[src/rtl/multi_cycle_controller_pkg.sv]
// Shared encodings for the multi-cycle RV32I controller: FSM states,
// datapath select encodings, opcodes and the per-cycle control bundle.
package multi_cycle_controller_pkg;

   // FSM state encodings (debug-visible on cur_state)
   localparam logic [2:0] S_IF   = 3'd0;
   localparam logic [2:0] S_ID   = 3'd1;
   localparam logic [2:0] S_EX   = 3'd2;
   localparam logic [2:0] S_MEM  = 3'd3;
   localparam logic [2:0] S_WB   = 3'd4;
   localparam logic [2:0] S_BR   = 3'd5;
   localparam logic [2:0] S_HALT = 3'd6;

   // ALU operand B select
   localparam logic [1:0] SRCB_REG   = 2'b00;
   localparam logic [1:0] SRCB_FOUR  = 2'b01;
   localparam logic [1:0] SRCB_IMM   = 2'b10;

   // ALU operation class
   localparam logic [1:0] ALUOP_ADD   = 2'b00;
   localparam logic [1:0] ALUOP_BR    = 2'b01;
   localparam logic [1:0] ALUOP_FUNCT = 2'b10;

   // PC source
   localparam logic PCSRC_ALU    = 1'b0;
   localparam logic PCSRC_ALUOUT = 1'b1;

   // RV32I major opcodes the controller sequences
   localparam logic [6:0] OP_R      = 7'b0110011;
   localparam logic [6:0] OP_I      = 7'b0010011;
   localparam logic [6:0] OP_LOAD   = 7'b0000011;
   localparam logic [6:0] OP_STORE  = 7'b0100011;
   localparam logic [6:0] OP_BRANCH = 7'b1100011;
   localparam logic [6:0] OP_JAL    = 7'b1101111;
   localparam logic [6:0] OP_JALR   = 7'b1100111;
   localparam logic [6:0] OP_SYSTEM = 7'b1110011;

   // One cycle's worth of datapath control
   typedef struct packed {
      logic       pc_write;
      logic       pc_source;
      logic       i_or_d;
      logic       mem_read;
      logic       mem_write;
      logic       ir_write;
      logic       reg_write;
      logic       wb_sel;
      logic       alu_src_a;
      logic [1:0] alu_src_b;
      logic [1:0] alu_op;
      logic       illegal_op;
   } ctrl_t;

   // Opcodes that continue to EX; ECALL is resolved in ID and not listed
   function automatic logic is_exec_op(input logic [6:0] op);
      return (op == OP_R) || (op == OP_I) || (op == OP_LOAD) || (op == OP_STORE) ||
             (op == OP_BRANCH) || (op == OP_JAL) || (op == OP_JALR);
   endfunction

endpackage

[src/rtl/multi_cycle_controller_if.sv]
// Controller <-> datapath bundle. master = controller, slave = datapath.
// MC_MEM_READY_EN adds the mem_ready handshake from the memory.
interface multi_cycle_controller_if;
   logic [6:0] opcode;
   logic       bcond;
   logic       halt_req;
`ifdef MC_MEM_READY_EN
   logic       mem_ready;
`endif
   logic       pc_write;
   logic       pc_source;
   logic       i_or_d;
   logic       mem_read;
   logic       mem_write;
   logic       ir_write;
   logic       reg_write;
   logic       wb_sel;
   logic       alu_src_a;
   logic [1:0] alu_src_b;
   logic [1:0] alu_op;
   logic       illegal_op;
   logic       is_halted;
   logic [2:0] cur_state;

`ifdef MC_MEM_READY_EN
   modport master (input opcode, bcond, halt_req, mem_ready,
                   output pc_write, pc_source, i_or_d, mem_read, mem_write, ir_write,
                          reg_write, wb_sel, alu_src_a, alu_src_b, alu_op,
                          illegal_op, is_halted, cur_state);
   modport slave  (output opcode, bcond, halt_req, mem_ready,
                   input  pc_write, pc_source, i_or_d, mem_read, mem_write, ir_write,
                          reg_write, wb_sel, alu_src_a, alu_src_b, alu_op,
                          illegal_op, is_halted, cur_state);
`else
   modport master (input opcode, bcond, halt_req,
                   output pc_write, pc_source, i_or_d, mem_read, mem_write, ir_write,
                          reg_write, wb_sel, alu_src_a, alu_src_b, alu_op,
                          illegal_op, is_halted, cur_state);
   modport slave  (output opcode, bcond, halt_req,
                   input  pc_write, pc_source, i_or_d, mem_read, mem_write, ir_write,
                          reg_write, wb_sel, alu_src_a, alu_src_b, alu_op,
                          illegal_op, is_halted, cur_state);
`endif
endinterface

[src/rtl/multi_cycle_controller_wait_counter.sv]
// Fixed-latency memory access counter: counts 0..MEM_LAT-1 while enabled,
// done on the last count, returns to 0 on done or clear.
module mc_wait_counter #(
   parameter int MEM_LAT = 1
) (
   input  logic clk,
   input  logic reset,
   input  logic clr_i,
   input  logic en_i,
   output logic done_o
);
   localparam int W = (MEM_LAT > 1) ? $clog2(MEM_LAT) : 1;

   logic [W-1:0] cnt_q, cnt_d;

   assign done_o = (cnt_q == W'(MEM_LAT - 1));

   // Next count: clear wins, wrap to 0 on the completing cycle
   always_comb begin
      cnt_d = cnt_q;
      if (clr_i || done_o) cnt_d = '0;
      else if (en_i)       cnt_d = cnt_q + 1'b1;
   end

   // Count register
   always_ff @(posedge clk) begin
      if (reset) cnt_q <= '0;
      else       cnt_q <= cnt_d;
   end
endmodule

[src/rtl/multi_cycle_controller.sv]
// Multi-cycle RV32I sequencer (IF/ID/EX/MEM/WB/BR/HALT) driving a shared
// ALU and memory. MC_MEM_READY_EN: IF/MEM finish on mem_ready instead of
// the fixed MEM_LAT counter.
module multi_cycle_controller
   import multi_cycle_controller_pkg::*;
#(
   parameter int MEM_LAT = 1
) (
   input logic                      clk,
   input logic                      reset,
   multi_cycle_controller_if.master mc
);
   logic [2:0] state_q, state_d;
   ctrl_t      ctl, ctl_o;
   logic       access, done;

   assign access = (state_q == S_IF) || (state_q == S_MEM);

`ifdef MC_MEM_READY_EN
   assign done = mc.mem_ready;
`else
   logic cnt_clr;
   // Counter restarts whenever we are not in (or are leaving) an access state
   assign cnt_clr = !access || (state_d != state_q);

   mc_wait_counter #(.MEM_LAT(MEM_LAT)) u_wait (
      .clk    (clk),
      .reset  (reset),
      .clr_i  (cnt_clr),
      .en_i   (access),
      .done_o (done)
   );
`endif

   // Next state and per-state control
   always_comb begin
      state_d = state_q;
      ctl     = '0;
      case (state_q)
         S_IF: begin
            ctl.mem_read = 1'b1;
            ctl.ir_write = done;
            if (done) state_d = S_ID;
         end
         S_ID: begin
            ctl.alu_src_b = SRCB_FOUR;
            if (mc.opcode == OP_SYSTEM) begin
               if (mc.halt_req) state_d = S_HALT;
               else begin
                  ctl.pc_write = 1'b1;
                  state_d      = S_IF;
               end
            end else if (!is_exec_op(mc.opcode)) begin
               ctl.illegal_op = 1'b1;
               ctl.pc_write   = 1'b1;
               state_d        = S_IF;
            end else begin
               state_d = S_EX;
            end
         end
         S_EX: begin
            state_d = S_IF;
            case (mc.opcode)
               OP_R: begin
                  ctl.alu_src_a = 1'b1;
                  ctl.alu_op    = ALUOP_FUNCT;
                  state_d       = S_WB;
               end
               OP_I: begin
                  ctl.alu_src_a = 1'b1;
                  ctl.alu_src_b = SRCB_IMM;
                  ctl.alu_op    = ALUOP_FUNCT;
                  state_d       = S_WB;
               end
               OP_LOAD, OP_STORE: begin
                  ctl.alu_src_a = 1'b1;
                  ctl.alu_src_b = SRCB_IMM;
                  state_d       = S_MEM;
               end
               OP_BRANCH: begin
                  ctl.alu_src_a = 1'b1;
                  ctl.alu_op    = ALUOP_BR;
                  // Not taken: ALUOut already holds PC+4 from ID
                  if (!mc.bcond) begin
                     ctl.pc_write  = 1'b1;
                     ctl.pc_source = PCSRC_ALUOUT;
                  end else begin
                     state_d = S_BR;
                  end
               end
               OP_JAL, OP_JALR: begin
                  // Target from ALU this cycle; rd gets PC+4 still in ALUOut
                  ctl.alu_src_a = (mc.opcode == OP_JALR);
                  ctl.alu_src_b = SRCB_IMM;
                  ctl.pc_write  = 1'b1;
                  ctl.reg_write = 1'b1;
               end
               default: ;
            endcase
         end
         S_MEM: begin
            ctl.i_or_d = 1'b1;
            state_d    = S_IF;
            if (mc.opcode == OP_LOAD) begin
               ctl.mem_read = 1'b1;
               state_d      = done ? S_WB : S_MEM;
            end else if (mc.opcode == OP_STORE) begin
               ctl.mem_write = 1'b1;
               state_d       = S_MEM;
               // Last store cycle also advances PC by 4
               if (done) begin
                  ctl.alu_src_b = SRCB_FOUR;
                  ctl.pc_write  = 1'b1;
                  state_d       = S_IF;
               end
            end
         end
         S_WB: begin
            ctl.reg_write = 1'b1;
            ctl.wb_sel    = (mc.opcode == OP_LOAD);
            ctl.alu_src_b = SRCB_FOUR;
            ctl.pc_write  = 1'b1;
            state_d       = S_IF;
         end
         S_BR: begin
            ctl.alu_src_b = SRCB_IMM;
            ctl.pc_write  = 1'b1;
            state_d       = S_IF;
         end
         S_HALT: ;
         default: state_d = S_IF;
      endcase
   end

   // State register
   always_ff @(posedge clk) begin
      if (reset) state_q <= S_IF;
      else       state_q <= state_d;
   end

   // All outputs silenced while reset is asserted
   assign ctl_o = reset ? '0 : ctl;

   assign mc.pc_write   = ctl_o.pc_write;
   assign mc.pc_source  = ctl_o.pc_source;
   assign mc.i_or_d     = ctl_o.i_or_d;
   assign mc.mem_read   = ctl_o.mem_read;
   assign mc.mem_write  = ctl_o.mem_write;
   assign mc.ir_write   = ctl_o.ir_write;
   assign mc.reg_write  = ctl_o.reg_write;
   assign mc.wb_sel     = ctl_o.wb_sel;
   assign mc.alu_src_a  = ctl_o.alu_src_a;
   assign mc.alu_src_b  = ctl_o.alu_src_b;
   assign mc.alu_op     = ctl_o.alu_op;
   assign mc.illegal_op = ctl_o.illegal_op;
   assign mc.is_halted  = !reset && (state_q == S_HALT);
   assign mc.cur_state  = reset ? 3'd0 : state_q;
endmodule

[src/flat_wrapper.sv]
// flat-port wrapper written by rule: the top's interface ports become plain ports
module multi_cycle_controller_flat import multi_cycle_controller_pkg::*;
#(
   parameter int MEM_LAT = 1
)
  (clk, reset, mc_opcode, mc_bcond, mc_halt_req, mc_pc_write, mc_pc_source, mc_i_or_d, mc_mem_read, mc_mem_write, mc_ir_write, mc_reg_write, mc_wb_sel, mc_alu_src_a, mc_alu_src_b, mc_alu_op, mc_illegal_op, mc_is_halted, mc_cur_state);
  multi_cycle_controller_if mc_i ();
  input logic clk;
  input logic reset;
  input wire logic [$bits(mc_i.opcode)-1:0] mc_opcode;
  input wire logic [$bits(mc_i.bcond)-1:0] mc_bcond;
  input wire logic [$bits(mc_i.halt_req)-1:0] mc_halt_req;
  output wire logic [$bits(mc_i.pc_write)-1:0] mc_pc_write;
  output wire logic [$bits(mc_i.pc_source)-1:0] mc_pc_source;
  output wire logic [$bits(mc_i.i_or_d)-1:0] mc_i_or_d;
  output wire logic [$bits(mc_i.mem_read)-1:0] mc_mem_read;
  output wire logic [$bits(mc_i.mem_write)-1:0] mc_mem_write;
  output wire logic [$bits(mc_i.ir_write)-1:0] mc_ir_write;
  output wire logic [$bits(mc_i.reg_write)-1:0] mc_reg_write;
  output wire logic [$bits(mc_i.wb_sel)-1:0] mc_wb_sel;
  output wire logic [$bits(mc_i.alu_src_a)-1:0] mc_alu_src_a;
  output wire logic [$bits(mc_i.alu_src_b)-1:0] mc_alu_src_b;
  output wire logic [$bits(mc_i.alu_op)-1:0] mc_alu_op;
  output wire logic [$bits(mc_i.illegal_op)-1:0] mc_illegal_op;
  output wire logic [$bits(mc_i.is_halted)-1:0] mc_is_halted;
  output wire logic [$bits(mc_i.cur_state)-1:0] mc_cur_state;
  assign mc_i.opcode = mc_opcode;
  assign mc_i.bcond = mc_bcond;
  assign mc_i.halt_req = mc_halt_req;
  assign mc_pc_write = mc_i.pc_write;
  assign mc_pc_source = mc_i.pc_source;
  assign mc_i_or_d = mc_i.i_or_d;
  assign mc_mem_read = mc_i.mem_read;
  assign mc_mem_write = mc_i.mem_write;
  assign mc_ir_write = mc_i.ir_write;
  assign mc_reg_write = mc_i.reg_write;
  assign mc_wb_sel = mc_i.wb_sel;
  assign mc_alu_src_a = mc_i.alu_src_a;
  assign mc_alu_src_b = mc_i.alu_src_b;
  assign mc_alu_op = mc_i.alu_op;
  assign mc_illegal_op = mc_i.illegal_op;
  assign mc_is_halted = mc_i.is_halted;
  assign mc_cur_state = mc_i.cur_state;
  multi_cycle_controller #(.MEM_LAT(MEM_LAT)) u_core (.clk(clk), .reset(reset), .mc(mc_i));
endmodule
[config.mk]
export PLATFORM = ihp-sg13g2
export DESIGN_NAME = multi_cycle_controller_flat
export DESIGN_NICKNAME = d
export VERILOG_FILES = /design/src/rtl/multi_cycle_controller_pkg.sv /design/src/rtl/multi_cycle_controller_if.sv /design/src/rtl/multi_cycle_controller_wait_counter.sv /design/src/rtl/multi_cycle_controller.sv /design/src/flat_wrapper.sv
export SDC_FILE = /design/constraint.sdc
export NUM_CORES = 1
export LEC_CHECK = 0
export ABC_AREA = 1
export BUFFER_PORTS_ARGS = -buffer_cell sg13g2_buf_2
export CAP_MARGIN = 5
export CORE_AREA = 20 20 83 86
export DETAILED_ROUTE_END_ITERATION = 10
export DIE_AREA = 0 0 103 106
export GPL_ROUTABILITY_DRIVEN = 0
export HOLD_SLACK_MARGIN = 0.12
export PLACE_DENSITY = 0.47
export SYNTH_ARGS = -nofsm -noshare
export SYNTH_HDL_FRONTEND = slang
export SYNTH_HIERARCHICAL = 1
export SYNTH_SLANG_ARGS = --single-unit
[constraint.sdc]
create_clock -name clk -period 1.38 [get_ports clk]
set_input_delay 0.069 -clock clk [delete_from_list [all_inputs] [get_ports clk]]
set_output_delay 0.069 -clock clk [all_outputs]
set_load 0.01 [all_outputs]
# Word level (Yosys, flattened, before mapping)
# Index checks and enable logic that the tools add are counted.
[totals]
out_inout_bits = 18
regBits = 4
in_bits = 11
[op_classes]
n_addsub = 1
muxes = 45
n_reduce_logical = 21
n_bitwise = 1
eq_ne = 15
[op_table]
columns = ["op", "count"]
rows = [
  ["$eq 7x7->1 const B", 4],
  ["$mux 3", 8],
  ["$mux 1", 20],
  ["$pmux 3 s5", 1],
  ["$eq 7x6->1 const B", 2],
  ["$mux 14", 1],
  ["$mux 2", 7],
  ["$reduce_or 2->1", 6],
  ["$reduce_or 5->1", 2],
  ["$eq 3x3->1 const B", 3],
  ["$logic_or 1x1->1", 9],
  ["$pmux 3 s3", 1],
  ["$pmux 1 s2", 4],
  ["$pmux 2 s4", 1],
  ["$eq 7x2->1 const B", 1],
  ["$eq 7x5->1 const B", 1],
  ["$eq 3x2->1 const B", 2],
  ["$pmux 1 s4", 1],
  ["$pmux 2 s2", 1],
  ["$eq 3x1->1 const B", 1],
  ["$logic_not 3->1", 1],
  ["$ne 3x3->1", 1],
  ["$logic_not 1->1", 2],
  ["$add 1x1->1 const B", 1],
  ["other kinds (2)", 2],
]

# Logic depth before layout (Yosys ltp)
# Gate-level depths: netlist (run 1).
[depth]
depth_word = 14
depth_mapped = 13
mapped_depth_nobuf = 13

# Hierarchy
# The synthesis (run 1) kept the hierarchy.
[by_module_without_submodules]
columns = ["module", "instances", "cells_per_inst", "area_per_inst_um2"]
rows = [
  ["multi_cycle_controller", 1, 106, 1008.8],
  ["mc_wait_counter", 1, 9, 119.8],
]

# Worst setup path after synthesis (run 1)
# Ideal clock, no wire load.
[synth_timing]
path_kind = "register to register"
from = "register u_core.state_q[2]"
to = "register u_core.u_wait.cnt_q"
path_stages_with_launch = 12
required_ns = 1.262
slack_ns = 0.366
synth_period_minus_slack_ns = 1.014
n_path_buf = 0
arrival_ns = 0.896
path_cell_list = "dfrbpq_1 > inv_2 > nand3_1 > nor3_2 > nand2_2 > nand2_2 > nor3_2 > nor2_2 > nand2_2 > inv_2 > nand2_2 > nor2_2"
[synth_between]
elab_chain_cells = 6
[synth_rtl]
columns = ["item", "line_no", "text"]
rows = [
  ["from (decl)", "multi_cycle_controller.sv:13", "logic [2:0] state_q, state_d;"],
  ["from (signal assigned)", "multi_cycle_controller.sv:138", "else state_q <= state_d;"],
  ["$eq 3x3->1, or another cell as far along", "multi_cycle_controller.sv:39", "case (state_q)"],
  ["$pmux 3 s5 / $logic_or 1x1->1 (equally long branches)", "multi_cycle_controller.sv:39, multi_cycle_controller.sv:17", ""],
  ["$ne 3x3->1 / $logic_not 1->1 (equally long branches)", "multi_cycle_controller.sv:24", "assign cnt_clr = !access || (state_d != state_q);"],
  ["$logic_or 1x1->1 *", "multi_cycle_controller.sv:24", ""],
  ["named net u_core.cnt_clr", "multi_cycle_controller.sv:22", "logic cnt_clr;"],
  ["$logic_or 1x1->1 *", "multi_cycle_controller_wait_counter.sv:21", "if (clr_i || done_o) cnt_d = '0;"],
  ["$reduce_or 2->1 (no line) *", "--", ""],
  ["to (signal assigned)", "multi_cycle_controller_wait_counter.sv:28", "else cnt_q <= cnt_d;"],
  ["to (decl)", "multi_cycle_controller_wait_counter.sv:14", "logic [W-1:0] cnt_q, cnt_d;"],
]
# Mark *: on every way through the listed nets, which the timed path passes. The rest lies on a longest branch.
# A chain may end at the register's enable or synchronous reset.

# Worst setup path in the final report (run 1)
[layout_timing]
from = "register u_core.state_q[2]"
to = "output mc_pc_write"
[layout_between]
elab_chain_cells = 4
[layout_rtl]
columns = ["item", "line_no", "text"]
rows = [
  ["$eq 3x3->1", "multi_cycle_controller.sv:39", ""],
  ["$reduce_or 2->1 (no line)", "--", ""],
  ["$pmux 1 s4 *", "multi_cycle_controller.sv:39", ""],
  ["$mux 14 *", "multi_cycle_controller.sv:142", "assign ctl_o = reset ? '0 : ctl;"],
  ["to (decl)", "flat_wrapper.sv:13", "output wire logic [$bits(mc_i.pc_write)-1:0] mc_pc_write;"],
]
# Every way passes the cells marked *; elsewhere a longest branch is shown, timed or not.

==> impl_metrics.json, run 1 <==
{
  "h-tree-depth": 1,
  "syn_to_final_growth_pct": 29.3,
  "synth-compound-area-share": 0.0884,
  "ys_seq_elements": 4,
  "holdPathStages": 4,
  "drv_fanout": 0,
  "end_kind": "primary output",
  "hp-class": "primary input to flip-flop",
  "ant_nets": 0,
  "io_buffers": 28,
  "startpoint_type": "flip-flop",
  "die_area_um2": 10900,
  "antenna_found_initial": 0,
  "io_pins": 29,
  "slew_viol_final": 0,
  "wl_metal3_um": 1370,
  "synthSimpleGateAreaFrac": 0.593,
  "cts_hold_buf": 0,
  "cts_buffer_depth": 2,
  "dp_hpwl_um": 2580,
  "totalWireLength_um": 2880,
  "setup_violations": 0,
  "clock_latency_ns": 0.13,
  "die_w_um": 103,
  "core_area_um2": 3770,
  "clock.fmax_mhz": 817,
  "required_ns": 1.31,
  "synthCells": 115,
  "cts_tree": "built",
  "yosys_warnings": 5,
  "drt_iter0_drc": 30,
  "syn_area_per_cell_um2": 9.81,
  "synth_area_um2": 1130,
  "tightest_slew_ns": 0.220,
  "yosysUniqueCellTypes": 21,
  "fin_worst_skew_ns": 0.000883,
  "layout-drive-gt1-share": 0.391,
  "wl_metal2_um": 1510,
  "register_area_um2": 198,
  "grt_overflow": 0,
  "power_density_nw_per_um2": 202,
  "grt_setup_unrepaired": "no",
  "drt-pass1-iter-count": 4,
  "r2r_cells": 11,
  "period_share": 0.887,
  "num_tap_cells": 0,
  "ir_drop_mv": 2.68,
  "synth_comb_area_leader": "simple AND/OR/NAND/NOR gates",
  "path_clk_slew_ns": 0.03,
  "hold_viol_final": 0,
  "yosys-mux-area-fraction": 0,
  "grt_start_max_net_pins": 9,
  "vias": 766,
  "fin_tns_setup_ns": 0,
  "die_h_um": 106,
  "synth-xor-area-share": 0,
  "path_class": "flip-flop to primary output",
  "leakage_nw": 144,
  "fillers": 287,
  "num_rows": 16,
  "gr-usage-all-layers": 0.0381,
  "cts.sinks": 4,
  "status": "finished clean",
  "cts_root_buf": "buf_2",
  "avgViaCountPerCell": 5.07,
  "crit_fanout": 6,
  "cts-buffers-inserted": 3,
  "arrival_ns": 1.15,
  "min_period_ns": 1.22,
  "synth-seq-area-share": 0.174,
  "nNetsFinal": 164,
  "slew-limit-headroom": 0.912,
  "wl_metal4_um": 7,
  "multi_input_area_um2": 777,
  "place_inst": 146,
  "antenna_cells": 0,
  "wl_per_cell_um": 19.1,
  "grt_pass1_wl_um": 4630,
  "finalNonFillerCells": 151,
  "route.detailed.drc": 0,
  "maxCapViolations": 0,
  "initial_core_util": 0.299,
  "grt_pass1_vias": 824
}
[routing by layer]
layer,up-vias,track usage,part of all wire
Metal2,334,0.0874,0.52
Metal4,0,0,0.0024
Metal3,4,0.0678,0.47
Metal1,428,-,-
Metal5,-,0,0
[cell usage in the layout, fill, tap and decap left out]
cell      count
buf_2        31
nor2_1       18
nand2_1      15
inv_1        14
nand3_1      11
a21oi_1       9
inv_2         8
nand2_2       8
nor2_2        6
nor3_1        4
nor3_2        4
buf_1         4
tiehi         4
nor2b_1       3
dfrbpq_1      3
o21ai_1       2
nand3b_1      1
and3_1        1
nand2b_1      1
nor4_1        1
nand4_1       1
dfrbpq_2      1
inv_4         1
[timing repair]
action	4_1_cts	5_1_grt
setup buffers	0	2
endpoints found under the setup margin	0	2
gates resized for setup	0	5
[critical path, stage by stage (launching register included)]
cell and delay [ns]:
dfrbpq_1 0.20, inv_2 0.07, nand3_1 0.16, buf_1 0.13, nor4_1 0.19, o21ai_1 0.12
nand2_1 0.06, buf_2 0.09
[area by class of cell]
| type | count | area share |
|---|---|---|
| Tie cell | 4 | 0.0199 |
| Sequential cell | 4 | 0.136 |
| Inverter | 23 | 0.0995 |
| Timing Repair Buffer | 32 | 0.194 |
| Clock buffer | 3 | 0.0187 |
| Multi-Input combinational cell | 85 | 0.532 |
[logic make-up (layout without fill, tap and decap cells)]
| kind of cell | count (synthesis) | after routing |
|---|---|---|
| simple gates | 74 | 74 |
| buf+inv | 24 | 58 |
| compound gates | 11 | 11 |
| flops | 4 | 4 |
| other cells | 2 | 4 |
[path summary, 6_finish.rpt]
| path | slack [ns] | startpoint | to |
|---|---|---|---|
| min reg2reg | 0.28 | u_core/u_wait/cnt_q | u_core/u_wait/cnt_q |
| max reg2reg | 0.23 | u_core/state_q[2] | u_core/u_wait/cnt_q |
| min | 0.23 | mc_opcode[5] | u_core/state_q[2] |
| max | 0.16 | u_core/state_q[2] | mc_pc_write |
[state kept, by name, summed over array words and instances, names as in the netlist]
register / flops
u_core/u_wait/cnt_q: 1
u_core/state_q: 3
[cell usage after synthesis]
cell	count	area, µm²
a21oi_1	9	81.6
and3_1	1	12.7
buf_1	1	7.26
dfrbpq_1	4	196
inv_1	16	87.1
inv_2	6	43.5
inv_4	1	10.9
nand2_1	16	116
nand2_2	7	76.2
nand2b_1	1	9.07
nand3_1	11	99.8
nand3b_1	1	12.7
nand4_1	1	10.9
nor2_1	19	138
nor2_2	5	54.4
nor2b_1	3	27.2
nor3_1	4	36.3
nor3_2	4	65.3
nor4_1	1	10.9
o21ai_1	2	18.1
tiehi	2	14.5
[per-stage QoR]
step / hold WS [ns] / util / worst slack, ns / area [µm²] / total power, mW
6_report: 0.226 / 0.387 / 0.156 / 1460 / 0.295
5_1_grt: 0.228 / 0.387 / 0.00984 / 1460 / 0.316
3_5_place_dp: 0.281 / 0.372 / 0.187 / 1400 / 0.227
2_1_floorplan: 0.169 / - / 0.366 / 1140 / 0.198
3_3_place_gp: 0.280 / 0.372 / 0.182 / 1400 / 0.228
4_1_cts: 0.222 / 0.379 / 0.0672 / 1430 / 0.298
[report_power, final]
| group | switching, mW | internal, mW |
|---|---|---|
| Sequential | 0.00176 | 0.159 |
| Combinational | 0.0395 | 0.0253 |
| Clock | 0.0268 | 0.0423 |
Power figures use the tool's default switching activity.
==> inputs of run 2 (changes only) <==
PLACE_DENSITY = 0.43   (was 0.47)
SYNTH_HIERARCHICAL = default   (was 1)
clock period = 1.3 ns   (was 1.38 ns; I/O delays follow)
==> run 2 against run 1 <==
  * Flip-flop and latch count is the same
  * Worst hold slack gained 0.026 ns
  * Final cell count shrank 7.3%
  * Die area is the same
  * Non-clock buffer count is the same
  * Sequential share of layout area grew 1.3 points
  * Clock skew is essentially flat
  * Wire length grew 1.4%
  * Power grew 4.6%
  * Register-to-register slack is essentially flat
  * Synthesized cell count shrank 10%
  * Critical endpoint unchanged
==> impl_metrics.json, run 2 <==
{
  "p_sw_frac": 0.237,
  "grt_start_max_net_pins": 9,
  "regMostFlops": "u_core.state_q",
  "grt_pass1_vias": 769,
  "hp-class": "primary input to flip-flop",
  "reg2reg_from": "u_core.state_q[1]",
  "fin_tns_setup_ns": 0,
  "utilization": 0.349,
  "largest_reg_flops": 3,
  "synthFlopType": "dfrbpq_1",
  "synth-compound-area-share": 0.0462,
  "grt_pass1_wl_um": 4740,
  "layout-drive-gt1-share": 0.264,
  "synth_area_um2": 982,
  "slew-limit-headroom": 0.906,
  "seqPwrFrac": 0.553,
  "end_kind": "primary output",
  "yosysTopAreaCell": "dfrbpq_1",
  "fin_area_um2": 1320,
  "io_buffers": 28,
  "grt_overflow": 0,
  "tightest_slew_ns": 0.237,
  "vias": 718,
  "path_cells": "inv_1 > nor3_2 > nand2_1 > nor2_1 > nand3_1 > nor2b_1 > nand2_1 > buf_2",
  "startpoint_type": "flip-flop",
  "synth-seq-area-share": 0.200,
  "cts_hold_buf": 0,
  "yosysUniqueCellTypes": 20,
  "synthTopCellsByCount": "nor2_1, inv_1, nand2_1, nand3_1, nor3_1",
  "crit_end": "mc_pc_write",
  "status": "finished clean",
  "syn_area_per_cell_um2": 9.53,
  "r2r-end": "u_core.state_q[2]",
  "hold_ws_ns": 0.252,
  "r2r_cells": 9,
  "die_area_um2": 10900,
  "maxCapViolations": 0,
  "p_sw_mw": 0.0731,
  "route.detailed.drc": 0,
  "num_rows": 16,
  "arrival_ns": 1.12,
  "placed_area_um2": 1270,
  "die_w_um": 103,
  "antenna_cells": 0,
  "wl_metal2_um": 1620,
  "crit_fanout": 5,
  "yosys-mux-area-fraction": 0,
  "yosys-top-cells-area": "dfrbpq_1, nor2_1, nand2_1, inv_1, nand3_1",
  "drt_iter0_drc": 15,
  "totalWireLength_um": 2920,
  "io_pins": 29,
  "drt-pass1-iter-count": 4,
  "top_layer": "Metal4",
  "cts_root_buf": "buf_2",
  "gr-usage-all-layers": 0.0395,
  "crit_path_frequent_cell": "nand2_1",
  "max_stage_delay_ns": 0.22,
  "crit_slowest_cell": "dfrbpq_1",
  "core_area_um2": 3770,
  "dp_hpwl_um": 2540,
  "wl_metal3_um": 1280,
  "startpoint": "u_core.state_q[1]",
  "grt_setup_unrepaired": "no",
  "clock_latency_ns": 0.14,
  "period_share": 0.915,
  "initial_core_util": 0.260,
  "top_regs": "u_core.state_q (3), u_core.u_wait.cnt_q (1)",
  "wl_metal4_um": 12,
  "clock.fmax_mhz": 841,
  "ant_nets": 0,
  "ir_drop_mv": 1.79,
  "synth.top_cell.area_share": 0.200,
  "drv_fanout": 0,
  "p_comb_frac": 0.178,
  "fin_worst_skew_ns": 0.00108,
  "final_cell_mix": "buf_2, nor2_1, inv_1, nand2_1, nand3_1",
  "slew_viol_final": 0,
  "cts-buffers-inserted": 3,
  "leakage_nw": 153,
  "r2r_slack_ns": 0.22,
  "path_clk_slew_ns": 0.04,
  "synth_comb_area_leader": "simple AND/OR/NAND/NOR gates",
  "min_period_ns": 1.19,
  "avgViaCountPerCell": 5.13,
  "num_tap_cells": 0,
  "required_ns": 1.24,
  "die_h_um": 106,
  "nNetsFinal": 153,
  "cts_tree": "built",
  "yosysMostFrequentCell": "nor2_1",
  "antenna_found_initial": 0,
  "yosys_warnings": 1,
  "power.internal_mw": 0.236,
  "power_density_nw_per_um2": 234,
  "ys_seq_elements": 4,
  "syn_to_final_growth_pct": 34.2,
  "cts_buffer_depth": 2,
  "setup_violations": 0,
  "hold_viol_final": 0,
  "path_class": "flip-flop to primary output",
  "wl_per_cell_um": 20.9,
  "cts.sinks": 4,
  "layout_commonest_cell": "buf_2",
  "synthCells": 103,
  "h-tree-depth": 1,
  "power.share.clock": 0.268,
  "synth-xor-area-share": 0,
  "synthSimpleGateAreaFrac": 0.630
}
-- run 2: cell types whose count changed in the layout (fill, tap and decap cells not counted), moves of 3 or more --
| cell | delta |
|---|---|
| inv_2 | -7 |
| nand2_2 | -7 |
| a21oi_1 | -6 |
| nor2_2 | -4 |
| inv_1 | +3 |
| nor3_1 | +3 |
| nor4_1 | +3 |
-- run 2: power groups by stage --
stage	clock, mW	combinational [mW]	sequential (mW)
global placement	0	0.0553	0.172
finish	0.0829	0.0551	0.171
detailed placement	0	0.0548	0.172
CTS	0.0846	0.0549	0.171
global route	0.0901	0.0639	0.171
floorplan	0	0.0275	0.172
-- run 2: timing repair --
action,in CTS,in global routing
resized for setup,0,2
setup buffers,0,1
endpoints found under the setup margin,0,1
-- run 2: kinds of logic after synthesis --
group | after synthesis
buffers and inverters | 19
other | 2
DFF | 4
and+or+nand+nor | 73
AOI/OAI and AO/OA | 5
-- run 2: area by class of cell --
class	count	area (µm²)
fill	291	2460
multi-input combinational	78	675
timing repair buffer	32	283
sequential	4	196
inverter	18	99.8
tie	5	36.3
clock buffer	3	27.2
-- run 2: how the worst min path moves through the flow --
| stage | startpoint | endpoint | slack (ns) | cells after the start |
|---|---|---|---|---|
| floorplan | reset | mc_alu_op[0] | 0.17 | 1 |
| global placement | mc_opcode[3] | mc_alu_src_a | 0.32 | 3 |
| detailed placement | mc_opcode[3] | mc_alu_src_a | 0.32 | 3 |
| CTS | reset | u_core.state_q[2] | 0.25 | 3 |
| global route | reset | u_core.state_q[2] | 0.28 | 3 |
| finish | reset | u_core.state_q[2] | 0.25 | 3 |
-- run 2: worst max-delay path: cells and delay by family, from the launching register on --
family / cells / cell delay [ns]
buffers and inverters: 2 / 0.20
AND/OR/NAND/NOR: 6 / 0.56
flip-flops: 1 / 0.22
-- run 2: metal layers --
layer / vias up / track usage
Metal2: 312 / 0.107
Metal4: 0 / 0
Metal5: - / 0
Metal1: 401 / -
Metal3: 5 / 0.0586
-- run 2: per-stage QoR --
stage,setup slack (ns),power (mW),std cells
after floorplan,0.427,0.200,106
after global placement,0.232,0.228,136
after detailed placement,0.208,0.227,136
after CTS,0.0454,0.310,139
after global routing,0.000967,0.325,140
final,0.111,0.309,140
==> inputs of run 3 (changes only) <==
ABC_AREA = default   (was 1)
CORE_AREA = 17 17 80 83   (was 20 20 83 86)
DIE_AREA = 0 0 97 100   (was 0 0 103 106)
==> run 3 against run 2 <==
  * First-iteration DRC count rose to 3.3 times the previous value
  * Flip-flop and latch count did not move
  * Largest power group unchanged
  * Die area fell by 11%
  * Synthesized area did not move
  * Highest routed layer unchanged
  * Critical endpoint is now mc_pc_source
  * Clock power fell by 10%
  * Global-route usage rose by 0.13 points
==> impl_metrics.json, run 3 <==
{
  "die_h_um": 100,
  "crit_slowest_cell": "dfrbpq_1",
  "slew-limit-headroom": 0.889,
  "fillers": 281,
  "tightest_slew_ns": 0.279,
  "synthCells": 88,
  "ant_nets": 0,
  "top_regs": "u_core.state_q (3), u_core.u_wait.cnt_q (1)",
  "wl_per_cell_um": 21.9,
  "synth.top_cell.area_share": 0.200,
  "io_buffers": 28,
  "cts.sinks": 4,
  "grt_setup_unrepaired": "no",
  "nNetsFinal": 135,
  "drt_iter0_drc": 49,
  "fin_area_um2": 1260,
  "antenna_cells": 0,
  "h-tree-depth": 1,
  "layout-drive-gt1-share": 0.287,
  "power.share.clock": 0.238,
  "startpoint_type": "flip-flop",
  "synthTopCellsByCount": "nor2_1, nor2b_1, nand2_1",
  "num_rows": 16,
  "period_share": 0.916,
  "synth_area_um2": 982,
  "cts_hold_buf": 0,
  "p_sw_frac": 0.218,
  "grt_pass1_wl_um": 4360,
  "largest_reg_flops": 3,
  "hp-class": "primary input to flip-flop",
  "fin_tns_setup_ns": 0,
  "arrival_ns": 1.13,
  "core_area_um2": 3770,
  "hold_ws_ns": 0.172,
  "required_ns": 1.24,
  "grt_start_max_net_pins": 9,
  "drv_fanout": 0,
  "cts_setup_buffers": 0,
  "power.internal_mw": 0.244,
  "ir_drop_mv": 3.15,
  "vias": 690,
  "cts_buffer_depth": 2,
  "yosys-top-cells-area": "dfrbpq_1, nor2_1, nor2b_1, nand2b_1, nor3_1",
  "final_cell_mix": "buf_2, nor2_1, nor2b_1, nand2_1",
  "gr-usage-all-layers": 0.0408,
  "cts_root_buf": "buf_2",
  "end_kind": "primary output",
  "route.detailed.drc": 0,
  "max_stage_delay_ns": 0.26,
  "min_period_ns": 1.19,
  "synth-seq-area-share": 0.200,
  "preCtsSetupSlack_ns": 0.272,
  "p_comb_frac": 0.209,
  "die_area_um2": 9700,
  "die_w_um": 97,
  "totalWireLength_um": 2680,
  "path_clk_slew_ns": 0.03,
  "regMostFlops": "u_core.state_q",
  "layout_commonest_cell": "buf_2",
  "slew_viol_final": 0,
  "yosysTopAreaCell": "dfrbpq_1",
  "io_pins": 29,
  "fin_worst_skew_ns": 0.00234,
  "syn_to_final_growth_pct": 28.7,
  "drt-pass1-iter-count": 4,
  "grt_overflow": 0,
  "crit_fanout": 8,
  "avgViaCountPerCell": 5.66,
  "grt_pass1_vias": 691,
  "ys_seq_elements": 4,
  "fin_ws_ns": 0.109,
  "post_cts_resized": 0,
  "antenna_found_initial": 0,
  "cts-buffers-inserted": 3,
  "status": "finished clean",
  "path_class": "flip-flop to primary output",
  "yosysUniqueCellTypes": 27,
  "power_density_nw_per_um2": 247,
  "hold_viol_final": 0,
  "setup_violations": 0,
  "leakage_nw": 157,
  "cts_tree": "built",
  "p_sw_mw": 0.0680,
  "dp_hpwl_um": 2280,
  "yosys_warnings": 1,
  "utilization": 0.335,
  "synthFlopType": "dfrbpq_1",
  "clock_latency_ns": 0.13,
  "syn_area_per_cell_um2": 11.2,
  "seqPwrFrac": 0.554,
  "initial_core_util": 0.260,
  "clock.fmax_mhz": 839,
  "placed_area_um2": 1240,
  "maxCapViolations": 0,
  "path_cells": "nand2b_1 > or4_1 > nor3_2 > nor2b_1 > buf_2",
  "yosysMostFrequentCell": "nor2_1",
  "num_tap_cells": 0
}
run 3: changes by cell type in the layout (fill, tap and decap cells not counted), sizes merged, moves of 4 or more:
cell	delta
a22oi	+4
nand3	-7
nand2	-10
nor2	-9
nand2b	+5
inv	-12
run 3: kinds of logic (layout without fill, tap and decap cells):
group                  count (synthesis)  count (layout)  synth area share
AO/OA/AOI/OAI                         13              13             0.137
AND/OR/NAND/NOR                       60              60             0.571
flip-flops                             4               4             0.200
other                                  2               5            0.0148
buffers and inverters                  9              40            0.0776
run 3: worst paths after layout:
| check | to | depth (start not counted) | start | slack (ns) |
|---|---|---|---|---|
| setup / recovery | mc_pc_source | 5 | u_core.state_q[1] | 0.11 |
| hold / removal | u_core.state_q[0] | 3 | mc_bcond | 0.17 |
| setup reg to reg | u_core.state_q[0] | 5 | u_core.state_q[1] | 0.26 |
| hold reg to reg | u_core.state_q[2] | 2 | u_core.u_wait.cnt_q | 0.42 |
run 3: per-layer routing:
metal / wire length, µm / vias to the layer above / GRT usage
Metal1: - / 368 / -
Metal2: 1360 / 312 / 0.103
Metal3: 1280 / 10 / 0.0657
Metal4: 33 / 0 / 0
Metal5: 0 / - / 0
run 3: critical path: cells and delay by family, from the launching register on:
family	cells	cell delay, ns
flip-flops	1	0.26
buffers and inverters	1	0.09
AND/OR/NAND/NOR	4	0.65
run 3: layout make-up:
class	instances	area, µm²	share of cell area
multi-input cells	73	695	0.550
repair buffers	31	276	0.218
flip-flops and latches	4	196	0.155
tie cells	5	36.3	0.0287
inverters	6	32.7	0.0259
clock buffers	3	27.2	0.0216
run 3: per-stage QoR:
| stage | instances | power [mW] |
|---|---|---|
| 2_1_floorplan | 91 | 0.211 |
| 3_3_place_gp | 119 | 0.242 |
| 3_5_place_dp | 119 | 0.239 |
| 4_1_cts | 122 | 0.315 |
| 5_1_grt | 122 | 0.328 |
| 6_report | 122 | 0.312 |
run 3: power groups by stage:
stage | Combinational (mW) | Clock (mW) | Sequential [mW]
after floorplan | 0.0380 | 0 | 0.173
after global placement | 0.0680 | 0 | 0.174
after global routing | 0.0725 | 0.0828 | 0.173
final | 0.0651 | 0.0742 | 0.173
after CTS | 0.0653 | 0.0775 | 0.172
after detailed placement | 0.0651 | 0 | 0.174
